`config.mk`:
```
export PLATFORM = asap7
export DESIGN_NAME = lc3_decode_flat
export DESIGN_NICKNAME = d
export VERILOG_FILES = /design/src/rtl/lc3_decode_if.sv /design/src/rtl/lc3_decode.sv /design/src/flat_wrapper.sv
export SDC_FILE = /design/constraint.sdc
export NUM_CORES = 1
export LEC_CHECK = 0
export BUFFER_PORTS_ARGS = -buffer_cell BUFx2_ASAP7_75t_R
export CELL_PAD_IN_SITES_DETAIL_PLACEMENT = 0
export CELL_PAD_IN_SITES_GLOBAL_PLACEMENT = 1
export CORE_UTILIZATION = 30
export CORNER = WC
export DETAILED_ROUTE_END_ITERATION = 16
export PLACE_DENSITY = 0.69
export SYNTH_ARGS = -nofsm -noshare
export SYNTH_HDL_FRONTEND = slang
export SYNTH_SLANG_ARGS = --single-unit
```
`constraint.sdc`:
```
# times in ps, capacitances in fF
create_clock -name clock -period 300 [get_ports clock]
set_clock_uncertainty 20 [all_clocks]
set_input_delay 15 -clock clock [delete_from_list [all_inputs] [get_ports clock]]
set_output_delay 15 -clock clock [all_outputs]
set_load 2 [all_outputs]
```
`src/rtl/lc3_decode_if.sv`:
```
// Fetch-to-decode bus: load strobe, instruction word and NPC in, registered
// instruction, NPC and control words out.
interface lc3_decode_if;
    logic        enable_decode;
    logic [15:0] dout;
    logic [15:0] npc_in;
    logic [15:0] IR;
    logic [15:0] npc_out;
    logic [5:0]  E_Control;
    logic [1:0]  W_Control;
    logic        Mem_Control;
    logic        illegal_op;

    modport master (
        output enable_decode, dout, npc_in,
        input  IR, npc_out, E_Control, W_Control, Mem_Control, illegal_op
    );

    modport slave (
        input  enable_decode, dout, npc_in,
        output IR, npc_out, E_Control, W_Control, Mem_Control, illegal_op
    );
endinterface

```
`src/rtl/lc3_decode.sv`:
```
// LC3 decode stage: registers the fetched instruction and NPC and produces the
// execute/writeback/memory control words, holding everything while stalled.
module lc3_decode (
    input  logic             clock,
    input  logic             reset,
    lc3_decode_if.slave      dec
);
    localparam int unsigned WORD_W = 16;
    localparam int unsigned E_W    = 6;
    localparam int unsigned W_W    = 2;

    localparam logic [3:0] OP_BR  = 4'b0000;
    localparam logic [3:0] OP_ADD = 4'b0001;
    localparam logic [3:0] OP_LD  = 4'b0010;
    localparam logic [3:0] OP_ST  = 4'b0011;
    localparam logic [3:0] OP_AND = 4'b0101;
    localparam logic [3:0] OP_LDR = 4'b0110;
    localparam logic [3:0] OP_STR = 4'b0111;
    localparam logic [3:0] OP_NOT = 4'b1001;
    localparam logic [3:0] OP_LDI = 4'b1010;
    localparam logic [3:0] OP_STI = 4'b1011;
    localparam logic [3:0] OP_JMP = 4'b1100;
    localparam logic [3:0] OP_LEA = 4'b1110;

    logic [WORD_W-1:0] ir_q, npc_q;
    logic [E_W-1:0]    e_q, e_d;
    logic [W_W-1:0]    w_q, w_d;
    logic              mem_q, mem_d;
    logic              ill_q, ill_d;

    logic [1:0] alu_ctl;
    logic [1:0] pc_sel1;
    logic       pc_sel2;
    logic       op2_sel;
    logic [3:0] opcode;

    assign opcode = dec.dout[15:12];

    // Opcode decoder; unlisted fields stay zero, unsupported opcodes flag illegal.
    always_comb begin
        alu_ctl = 2'b00;
        pc_sel1 = 2'b00;
        pc_sel2 = 1'b0;
        op2_sel = 1'b0;
        w_d     = 2'b00;
        mem_d   = 1'b0;
        ill_d   = 1'b0;
        case (opcode)
            OP_ADD: begin alu_ctl = 2'b00; op2_sel = dec.dout[5]; end
            OP_AND: begin alu_ctl = 2'b01; op2_sel = dec.dout[5]; end
            OP_NOT: alu_ctl = 2'b10;
            OP_BR:  begin pc_sel1 = 2'b01; pc_sel2 = 1'b1; end
            OP_JMP: pc_sel1 = 2'b11;
            OP_LD:  begin pc_sel1 = 2'b01; pc_sel2 = 1'b1; w_d = 2'b01; end
            OP_LDI: begin pc_sel1 = 2'b01; pc_sel2 = 1'b1; w_d = 2'b01; mem_d = 1'b1; end
            OP_LDR: begin pc_sel1 = 2'b10; w_d = 2'b01; end
            OP_LEA: begin pc_sel1 = 2'b01; pc_sel2 = 1'b1; w_d = 2'b10; end
            OP_ST:  begin pc_sel1 = 2'b01; pc_sel2 = 1'b1; end
            OP_STI: begin pc_sel1 = 2'b01; pc_sel2 = 1'b1; mem_d = 1'b1; end
            OP_STR: pc_sel1 = 2'b10;
            default: ill_d = 1'b1;
        endcase
        e_d = {alu_ctl, pc_sel1, pc_sel2, op2_sel};
    end

    // Load/hold register; reset discards any held instruction.
    always_ff @(posedge clock or posedge reset) begin
        if (reset) begin
            ir_q  <= '0;
            npc_q <= '0;
            e_q   <= '0;
            w_q   <= '0;
            mem_q <= 1'b0;
            ill_q <= 1'b0;
        end else if (dec.enable_decode) begin
            ir_q  <= dec.dout;
            npc_q <= dec.npc_in;
            e_q   <= e_d;
            w_q   <= w_d;
            mem_q <= mem_d;
            ill_q <= ill_d;
        end
    end

    assign dec.IR          = ir_q;
    assign dec.npc_out     = npc_q;
    assign dec.E_Control   = e_q;
    assign dec.W_Control   = w_q;
    assign dec.Mem_Control = mem_q;
    assign dec.illegal_op  = ill_q;
endmodule

```
`src/flat_wrapper.sv`:
```
// flat-port wrapper written by rule: the top's interface ports become plain ports
module lc3_decode_flat 
  (clock, reset, dec_enable_decode, dec_dout, dec_npc_in, dec_IR, dec_npc_out, dec_E_Control, dec_W_Control, dec_Mem_Control, dec_illegal_op);
  lc3_decode_if dec_i ();
  input  logic clock;
  input  logic reset;
  input wire logic [$bits(dec_i.enable_decode)-1:0] dec_enable_decode;
  input wire logic [$bits(dec_i.dout)-1:0] dec_dout;
  input wire logic [$bits(dec_i.npc_in)-1:0] dec_npc_in;
  output wire logic [$bits(dec_i.IR)-1:0] dec_IR;
  output wire logic [$bits(dec_i.npc_out)-1:0] dec_npc_out;
  output wire logic [$bits(dec_i.E_Control)-1:0] dec_E_Control;
  output wire logic [$bits(dec_i.W_Control)-1:0] dec_W_Control;
  output wire logic [$bits(dec_i.Mem_Control)-1:0] dec_Mem_Control;
  output wire logic [$bits(dec_i.illegal_op)-1:0] dec_illegal_op;
  assign dec_i.enable_decode = dec_enable_decode;
  assign dec_i.dout = dec_dout;
  assign dec_i.npc_in = dec_npc_in;
  assign dec_IR = dec_i.IR;
  assign dec_npc_out = dec_i.npc_out;
  assign dec_E_Control = dec_i.E_Control;
  assign dec_W_Control = dec_i.W_Control;
  assign dec_Mem_Control = dec_i.Mem_Control;
  assign dec_illegal_op = dec_i.illegal_op;
  lc3_decode u_core (.clock(clock), .reset(reset), .dec(dec_i));
endmodule
```
==> flow_metrics.tcl, run 1 <==
set metrics [dict create \
    synth_area_um2 28.46 \
    drt_iter0_markers 62 \
    viasPerCell 4.922 \
    overflow 0 \
    grtUsagem2 0.1186 \
    avgSynthCellArea_um2 0.1467 \
    combPwrFrac 0.297 \
    ios 77 \
    syn_inst 194 \
    place_area_um2 37.15 \
    hold_class "input port to flop" \
    path_cells "INVx1 -> BUFx2" \
    fin_crit_ps 281.4 \
    grt_max_degree 28 \
    finalNetCount 451 \
    ys_seq_area_frac 0.5594 \
    hold_violations 0 \
    critPathSlowestCell "DFFASRHQNx1" \
    crit_type "flop to output pin" \
    powerDensity_mw_per_mm2 6328 \
    critPathLaunchType "flop" \
    num_vias 2397 \
    grtUsagem3 0.1125 \
    finalSetupViolations 0 \
    p_seq_frac 0.427 \
    yosys_most_used_dff "DFFASRHQNx1" \
    grt_pass1_wl_um 1027 \
    wl_m2_um 233 \
    yosysTopAreaCellShare 0.5594 \
    vdd.ir_drop.worst_v 0.001712 \
    ant_nets 0 \
    cp_top_family "flip-flops" \
    grt_setup_unrepaired "no" \
    core_um2 91.34 \
    path_max_fanout 2 \
    ys_warn_count 1 \
    yosys-top-cells-area "DFFASRHQNx1 (56%), OA21x2 (11%), NAND2x1 (10%)" \
    power_leakage_nw 422.1 \
    cts-root-buf "BUFx2" \
    cts_tree "built" \
    dp_hpwl_um 428.5 \
    finalMaxSlewViolations 0 \
    utilization 0.5002 \
    wl_m3_um 284 \
    clock_latency_ps 78 \
    switchingPower_mw 0.08550 \
    post-place-cells 374 \
    cts.sinks 42 \
    drive_gt1_frac 0.5588 \
    dpl_worst_slack_ps 50.93 \
    end_kind "output pin" \
    worstPathRequired_ps 265 \
    p_sw_frac 0.2957 \
    p_int_mw 0.2032 \
    outcome "completed" \
    die_w_um 11.74 \
    syn2layout_area_growth_pct 60.55 \
    synthArstFlopShare 1.000 \
    tns_ps 0 \
    grtUsageTotal 0.05673 \
    htree_levels 2 \
    grt_pass1_vias 2384 \
    first_pass_iters 3 \
    grt_use_m4 0.02689 \
    synth_seq_cells 42 \
    fmax_mhz 3554 \
    dr_wl_m4_um 68 \
    n_antenna_cell 0 \
    worstMarginPinSlew_ps 101.4 \
    drt-total-wl_um 619 \
    worstPathBufferInverterCount 2 \
    instances_no_fill 487 \
    maxCapViolCount 0 \
    initial_core_util 0.3116 \
    layout_commonest_cell "BUFx2" \
    clockPowerShare 0.276 \
    path_clk_slew_ps 60 \
    drc 0 \
    rows 35 \
    grt_busiest_layer "M2" \
    cts_buffer_depth 2 \
    setup_slack_ps 18.60 \
    portBuffers 76 \
    numCtsBuffers 5 \
    layout_common_cells "BUFx2 (187), INVx1 (46), DFFASRHQNx1 (42), TIEHIx1 (42), NAND2x1 (34)" \
    relSlewSlack 0.6832 \
    nFillCells 541 \
    die_y_um 11.74 \
    max_stage_delay_ps 112 \
    synth_cell_types 24 \
    gp_congestion 0.5021 \
    min_period_over_period 0.9380 \
    wl_per_cell_um 1.271 \
    crit_arrival_ps 246 \
    fin_area_um2 45.69 \
    yosysTopAreaCell "DFFASRHQNx1" \
    dieArea_um2 137.8 \
]
## cell type report
| class | instances | area (µm²) | area share |
|---|---|---|---|
| sequential | 42 | 15.92 | 0.3484 |
| timing repair buffer | 187 | 13.94 | 0.3050 |
| multi-input combinational | 89 | 8.835 | 0.1934 |
| inverter | 49 | 2.231 | 0.04882 |
| tap | 70 | 2.041 | 0.04467 |
| tie | 42 | 1.837 | 0.04020 |
| clock buffer | 8 | 0.8894 | 0.01946 |
## worst reg2reg max path, stage by stage, from the launching register on
cell and delay (ps):
DFFASRHQNx1 98, INVx1 27, AOI21x1 24, NAND2x2 20, BUFx2 27
## registers in the layout, indices dropped and copies added (netlist names)
| register | count |
|---|---|
| u_core.dec.IR | 16 |
| u_core.dec.npc_out | 16 |
| u_core.dec.E_Control | 6 |
| u_core.dec.W_Control | 2 |
| u_core.dec.Mem_Control | 1 |
| u_core.dec.illegal_op | 1 |
## cells in the mapped netlist, types with 2 or more instances
library cell,number
INVx1,47
DFFASRHQNx1,42
NAND2x1,34
OA21x2,31
AO21x1,6
BUFx3,6
AND5x1,4
BUFx2,3
BUFx6f,3
AND4x1,2
AO32x1,2
AOI21x1,2
## metrics by stage
step | hold WS, ps | total power, mW
after floorplan | 9.946 | 0.1703
after global placement | 29.78 | 0.1915
after detailed placement | 29.45 | 0.1917
after CTS | -25.29 | 0.2918
after global routing | 0.6452 | 0.3008
final | 3.265 | 0.2892
## metal layers
| layer | share of wire | vias up |
|---|---|---|
| M1 | - | 991 |
| M3 | 0.46 | 127 |
| M6 | 0 | 0 |
| M2 | 0.38 | 1238 |
| M7 | 0 | - |
| M4 | 0.11 | 41 |
| M5 | 0.052 | 0 |
## worst paths after layout
| check | start | endpoint | slack, ps | depth (start not counted) |
|---|---|---|---|---|
| worst max register to register | u_core.dec.illegal_op | u_core.dec.illegal_op | 66 | 4 |
| worst min-delay path | dec_enable_decode | u_core.dec.IR[13] | 3 | 5 |
| worst max-delay path | u_core.dec.npc_out[5] | dec_npc_out[5] | 19 | 2 |
| worst min register to register | u_core.dec.E_Control[5] | u_core.dec.E_Control[5] | 79 | 2 |
| max in group asynchronous | reset | u_core.dec.npc_out[7] | 180 | 6 |
| min in group asynchronous | reset | u_core.dec.E_Control[5] | 24 | 6 |
## what timing repair did
| action | in CTS | in global routing |
|---|---|---|
| hold endpoints to repair | 67 | 6 |
| resized for setup | 0 | 0 |
| setup buffers | 0 | 0 |
| hold buffers | 101 | 4 |
## power by group through the flow
stage                     registers (mW)  logic, mW  clock network (mW)
after floorplan                    0.126     0.0440                   0
after global placement             0.127     0.0648                   0
after detailed placement           0.127     0.0648                   0
after CTS                          0.124     0.0856              0.0826
after global routing               0.124     0.0912              0.0853
final                              0.124     0.0859              0.0797
## kinds of logic (layout without fill, tap and decap cells)
group	count (synthesis)	count (layout)	synth area share
DFF	42	42	0.5594
AOI/OAI and AO/OA	44	44	0.1614
other	1	42	0.001537
xor gates and xnor gates	1	1	0.006148
buffers and inverters	62	244	0.1286
and+or+nand+nor	44	44	0.1429
No activity file was read; power rests on OpenSTA's default activity.
==> run 2, diff against run 1 <==
Settings changed: PLACE_DENSITY 0.69 to default, PLACE_DENSITY_LB_ADDON from default to 0.1.
==> run 2 against run 1 <==
- clock power is 30% lower
- sequential share of layout area is 0.48 points higher
- first-iteration DRC count is 71% lower
- setup slack better by 1.7 ps
- critical path type is now input port to flop
==> flow_metrics.tcl, run 2 (synthesized netlist as in run 1, its figures left out) <==
set metrics [dict create \
    crit_arrival_ps 310 \
    cp_top_family "buffers and inverters" \
    path_cells "BUFx2 -> BUFx2 -> BUFx2 -> BUFx2 -> XNOR2x1 -> OR4x1 -> BUFx2 -> NAND2x2 -> BUFx2" \
    p_int_mw 0.1816 \
    cts_tree "built" \
    crit_type "input port to flop" \
    power_leakage_nw 412.5 \
    cts.sinks 42 \
    drc 0 \
    core_um2 91.34 \
    rows 35 \
    hold_buffers 101 \
    worstPathRequired_ps 330 \
    die_y_um 11.74 \
    fin_total_pwr_mw 0.2648 \
    finalNetCount 447 \
    outcome "completed" \
    first_pass_iters 2 \
    grt_setup_unrepaired "no" \
    wl_per_cell_um 1.263 \
    hold_class "input port to flop" \
    htree_levels 2 \
    p_seq_frac 0.466 \
    p_sw_frac 0.3127 \
    powerDensity_mw_per_mm2 5875 \
    tns_ps 0 \
    r2r-end "u_core.dec.npc_out[3]" \
    clock_latency_ps 77 \
    gp_congestion 0.5007 \
    worstPathBufferInverterCount 6 \
    clockPowerShare 0.212 \
    combPwrFrac 0.322 \
    cts_buffer_depth 2 \
    path_clk_slew_ps 53 \
    n_antenna_cell 0 \
    finalMaxSlewViolations 0 \
    finalSetupViolations 0 \
    ff2ff_path_depth 3 \
    post-cts-setup-buffers 0 \
    end_kind "flop" \
    overflow 0 \
    grt_pass1_wl_um 1047 \
    path_max_fanout 5 \
    grtUsagem3 0.1199 \
    instances_no_fill 482 \
    critPathLaunchType "input port" \
    post-place-cells 374 \
    r2r_slack_ps 68 \
    cts_resized 0 \
    grt_pass1_vias 2473 \
    drt_iter0_markers 18 \
    syn2layout_area_growth_pct 58.35 \
    dieArea_um2 137.8 \
    drive_gt1_frac 0.5534 \
    portBuffers 76 \
    vdd.ir_drop.worst_v 0.002027 \
    viasPerCell 4.929 \
    grt_use_m4 0.02251 \
    fin_crit_ps 279.7 \
    min_from "dec_dout[13]" \
    layout_commonest_cell "BUFx2" \
    num_vias 2376 \
    hold_violations 0 \
    maxCapViolCount 0 \
    initial_core_util 0.3116 \
    ios 77 \
    relSlewSlack 0.6194 \
    critPathSlowestCell "OR4x1" \
    grtUsageTotal 0.05745 \
    min_delay_path_depth 5 \
    fmax_mhz 3575 \
    ant_nets 0 \
    layout_common_cells "BUFx2 (184), INVx1 (46), DFFASRHQNx1 (42), TIEHIx1 (42), NAND2x1 (34)" \
    grt_busiest_layer "M3" \
    nFillCells 543 \
    timing.hold.ws_ps 6.751 \
    regToRegStartpoint "u_core.dec.npc_out[3]" \
    cts-root-buf "BUFx2" \
    numCtsBuffers 5 \
    holdPathEnd "u_core.dec.IR[13]" \
    grtUsagem2 0.1147 \
    min_period_over_period 0.9324 \
    worstMarginPinSlew_ps 121.8 \
    path_common_cell "BUFx2" \
    die_w_um 11.74 \
    dp_hpwl_um 412.3 \
    switchingPower_mw 0.08279 \
    max_stage_delay_ps 60 \
    drt-total-wl_um 609 \
    grt_max_degree 43 \
]
run 2: cell count changes in the layout (fill, tap and decap cells not counted):
cell / delta
BUFx8: -3
BUFx5: +1
BUFx2: -3
run 2: how the worst max path moves through the flow:
| stage | startpoint | endpoint | slack [ps] | depth (start not counted) |
|---|---|---|---|---|
| CTS | u_core.dec.IR[12] | dec_IR[12] | 17 | 2 |
| finish | dec_dout[14] | u_core.dec.illegal_op | 20 | 9 |
| global route | u_core.dec.IR[5] | dec_IR[5] | 6 | 2 |
| floorplan | u_core.dec.Mem_Control | u_core.dec.Mem_Control | 70 | 3 |
| global placement | dec_enable_decode | u_core.dec.illegal_op | 53 | 5 |
| detailed placement | dec_enable_decode | u_core.dec.illegal_op | 52 | 5 |
run 2: power by group through the flow:
stage | clock (mW) | combinational [mW] | sequential, mW
floorplan | 0 | 0.0440 | 0.126
detailed placement | 0 | 0.0652 | 0.127
finish | 0.0561 | 0.0853 | 0.123
CTS | 0.0588 | 0.0856 | 0.124
global route | 0.0621 | 0.0906 | 0.124
global placement | 0 | 0.0652 | 0.127
run 2: through the flow:
| step | util | setup WS [ps] | area, µm² |
|---|---|---|---|
| global placement | 0.4072 | 52.52 | 37.19 |
| global route | 0.4934 | 5.546 | 45.07 |
| finish | 0.4934 | 20.27 | 45.07 |
| detailed placement | 0.4072 | 52.39 | 37.19 |
| floorplan | - | 69.89 | 30.25 |
| CTS | 0.4934 | 17.25 | 45.07 |
run 2: per-layer routing:
layer	wire [µm]	up-vias
M1	-	982
M2	224	1247
M3	291	103
M4	56	44
M5	36	0
M6	0	0
M7	0	-
run 2: area by class of cell:
type,instances,area [µm²],area share
inverters,49,2.231,0.04950
tie cells,42,1.837,0.04076
flip-flops and latches,42,15.92,0.3533
well taps,70,2.041,0.04529
clock buffers,7,0.5103,0.01132
multi-input cells,89,8.835,0.1961
repair buffers,183,13.69,0.3038
run 2: worst reg2reg max path, stage delays in order (launching register included):
cell and delay (ps):
DFFASRHQNx1 109, NAND2x1 24, OA21x2 34, BUFx2 25
==> run 3, diff against run 2 <==
Settings changed: CAP_MARGIN from default to 5, CORE_UTILIZATION 30 to 40, PLACE_DENSITY_LB_ADDON 0.1 to 0.12.
==> run 3 against run 2 <==
- global-route usage rose by 1.5 points
- count of clock-buffer cells in the layout did not move
- setup slack improved by 2.5 ps
- combinational power rose by 0.8%
- via count rose by 1.4%
- register-to-register slack got worse by 2 ps
- largest cell class unchanged
- critical endpoint is now dec_npc_out[13]
- clock power barely moved
- critical path depth fell by 7
- non-clock buffer count rose by 3
- worst hold slack got worse by 2.6 ps
- sequential cell count did not move
- die area fell by 21%
==> flow_metrics.tcl, run 3 (synthesized netlist as in run 1, its figures left out) <==
set metrics [dict create \
    path_clk_slew_ps 53 \
    dpl_worst_slack_ps 50.28 \
    finalNetCount 450 \
    fin_total_pwr_mw 0.2655 \
    first_pass_iters 2 \
    end_kind "output pin" \
    nFillCells 391 \
    num_vias 2409 \
    drt_iter0_markers 25 \
    grt_max_degree 29 \
    path_max_fanout 2 \
    dieArea_um2 108.9 \
    grt_pass1_wl_um 1031 \
    hold_violations 0 \
    initial_core_util 0.4198 \
    drc 0 \
    power_leakage_nw 415.2 \
    critPathLaunchType "flop" \
    ant_nets 0 \
    drive_gt1_frac 0.5566 \
    htree_levels 2 \
    fin_area_um2 45.02 \
    layout_commonest_cell "BUFx2" \
    outcome "completed" \
    hold_class "input port to flop" \
    cts_buffer_depth 2 \
    critPathSlowestCell "DFFASRHQNx1" \
    cp.depth 2 \
    cts-root-buf "BUFx2" \
    wl_per_cell_um 1.276 \
    worstPathRequired_ps 265 \
    portBuffers 76 \
    regToRegStartpoint "u_core.dec.npc_out[14]" \
    numCtsBuffers 5 \
    powerDensity_mw_per_mm2 5897 \
    r2r_slack_ps 66 \
    finalMaxSlewViolations 0 \
    grt_pass1_vias 2458 \
    ios 77 \
    rows 30 \
    maxCapViolCount 0 \
    worstMarginPinSlew_ps 89.99 \
    post-cts-setup-buffers 0 \
    finalSetupViolations 0 \
    post-place-cells 366 \
    dp_hpwl_um 421.1 \
    crit_arrival_ps 242 \
    drt-total-wl_um 606 \
    path_cells "INVx1 -> BUFx2" \
    place_area_um2 37.08 \
    layout_common_cells "BUFx2 (185), INVx1 (46), DFFASRHQNx1 (42), TIEHIx1 (42), NAND2x1 (34)" \
    viasPerCell 5.072 \
    gp_congestion 0.5165 \
    overflow 0 \
    n_antenna_cell 0 \
    cts_tree "built" \
    vdd.ir_drop.worst_v 0.001715 \
    max_stage_delay_ps 110 \
    syn2layout_area_growth_pct 58.20 \
    cts_resized 0 \
    min_delay_path_depth 4 \
    fin_crit_ps 277.3 \
    crit_end "dec_npc_out[13]" \
    grt_setup_unrepaired "no" \
    die_w_um 10.44 \
    worstPathBufferInverterCount 2 \
    cp_top_family "flip-flops" \
    fmax_mhz 3607 \
    startpoint "u_core.dec.npc_out[13]" \
    die_y_um 10.44 \
    clock_latency_ps 77 \
    r2r-end "u_core.dec.npc_out[14]" \
    setup_slack_ps 22.74 \
    ff2ff_path_depth 3 \
    crit_type "flop to output pin" \
    relSlewSlack 0.7188 \
    core_um2 67.80 \
    tns_ps 0 \
    grtUsageTotal 0.07217 \
    instances_no_fill 475 \
    min_period_over_period 0.9242 \
    cts.sinks 42 \
]
-- run 3: final cells by class --
cell class                 count  area (µm²)  share of cell area
tap                           60       1.750             0.03886
timing repair buffer         186       13.94              0.3096
multi-input combinational     89       8.835              0.1962
tie                           42       1.837             0.04080
clock buffer                   7      0.5103             0.01133
sequential                    42       15.92              0.3536
inverter                      49       2.231             0.04955
-- run 3: worst min path at each step --
| stage | slack (ps) | endpoint | from |
|---|---|---|---|
| finish | 4 | u_core.dec.W_Control[1] | dec_dout[14] |
| global route | 1 | u_core.dec.W_Control[1] | dec_dout[14] |
| CTS | 0.2 | u_core.dec.W_Control[1] | dec_dout[13] |
| detailed placement | 25 | u_core.dec.npc_out[6] | reset |
| global placement | 25 | u_core.dec.npc_out[6] | reset |
| floorplan | 10 | u_core.dec.IR[10] | dec_dout[10] |
-- run 3: repair_timing --
item,in CTS,in global routing
hold buffers,101,1
setup endpoints to repair,0,0
endpoints found under the hold margin,84,1
-- run 3: worst min-delay path, stage by stage --
cell	delay [ps]
BUFx2	23
BUFx2	32
AND5x1	37
AO21x1	26
-- run 3: power by group --
part / switching, mW / total (mW) / internal, mW
Sequential: 0.00666 / 0.124 / 0.117
Clock: 0.0375 / 0.0559 / 0.0184
Combinational: 0.0388 / 0.0860 / 0.0469
-- run 3: layer usage --
layer	global-route usage	wire, µm	vias to the layer above
M7	0	0	-
M6	0	0	0
M5	0.03420	41	0
M4	0.02882	45	45
M3	0.1514	294	118
M2	0.1386	224	1257
M1	-	-	989
-- run 3: metrics by stage --
step	hold slack (ps)	utilization
global placement	25.20	0.5469
floorplan	9.946	-
global route	1.033	0.6641
CTS	0.1766	0.6630
finish	4.168	0.6641
detailed placement	24.58	0.5469
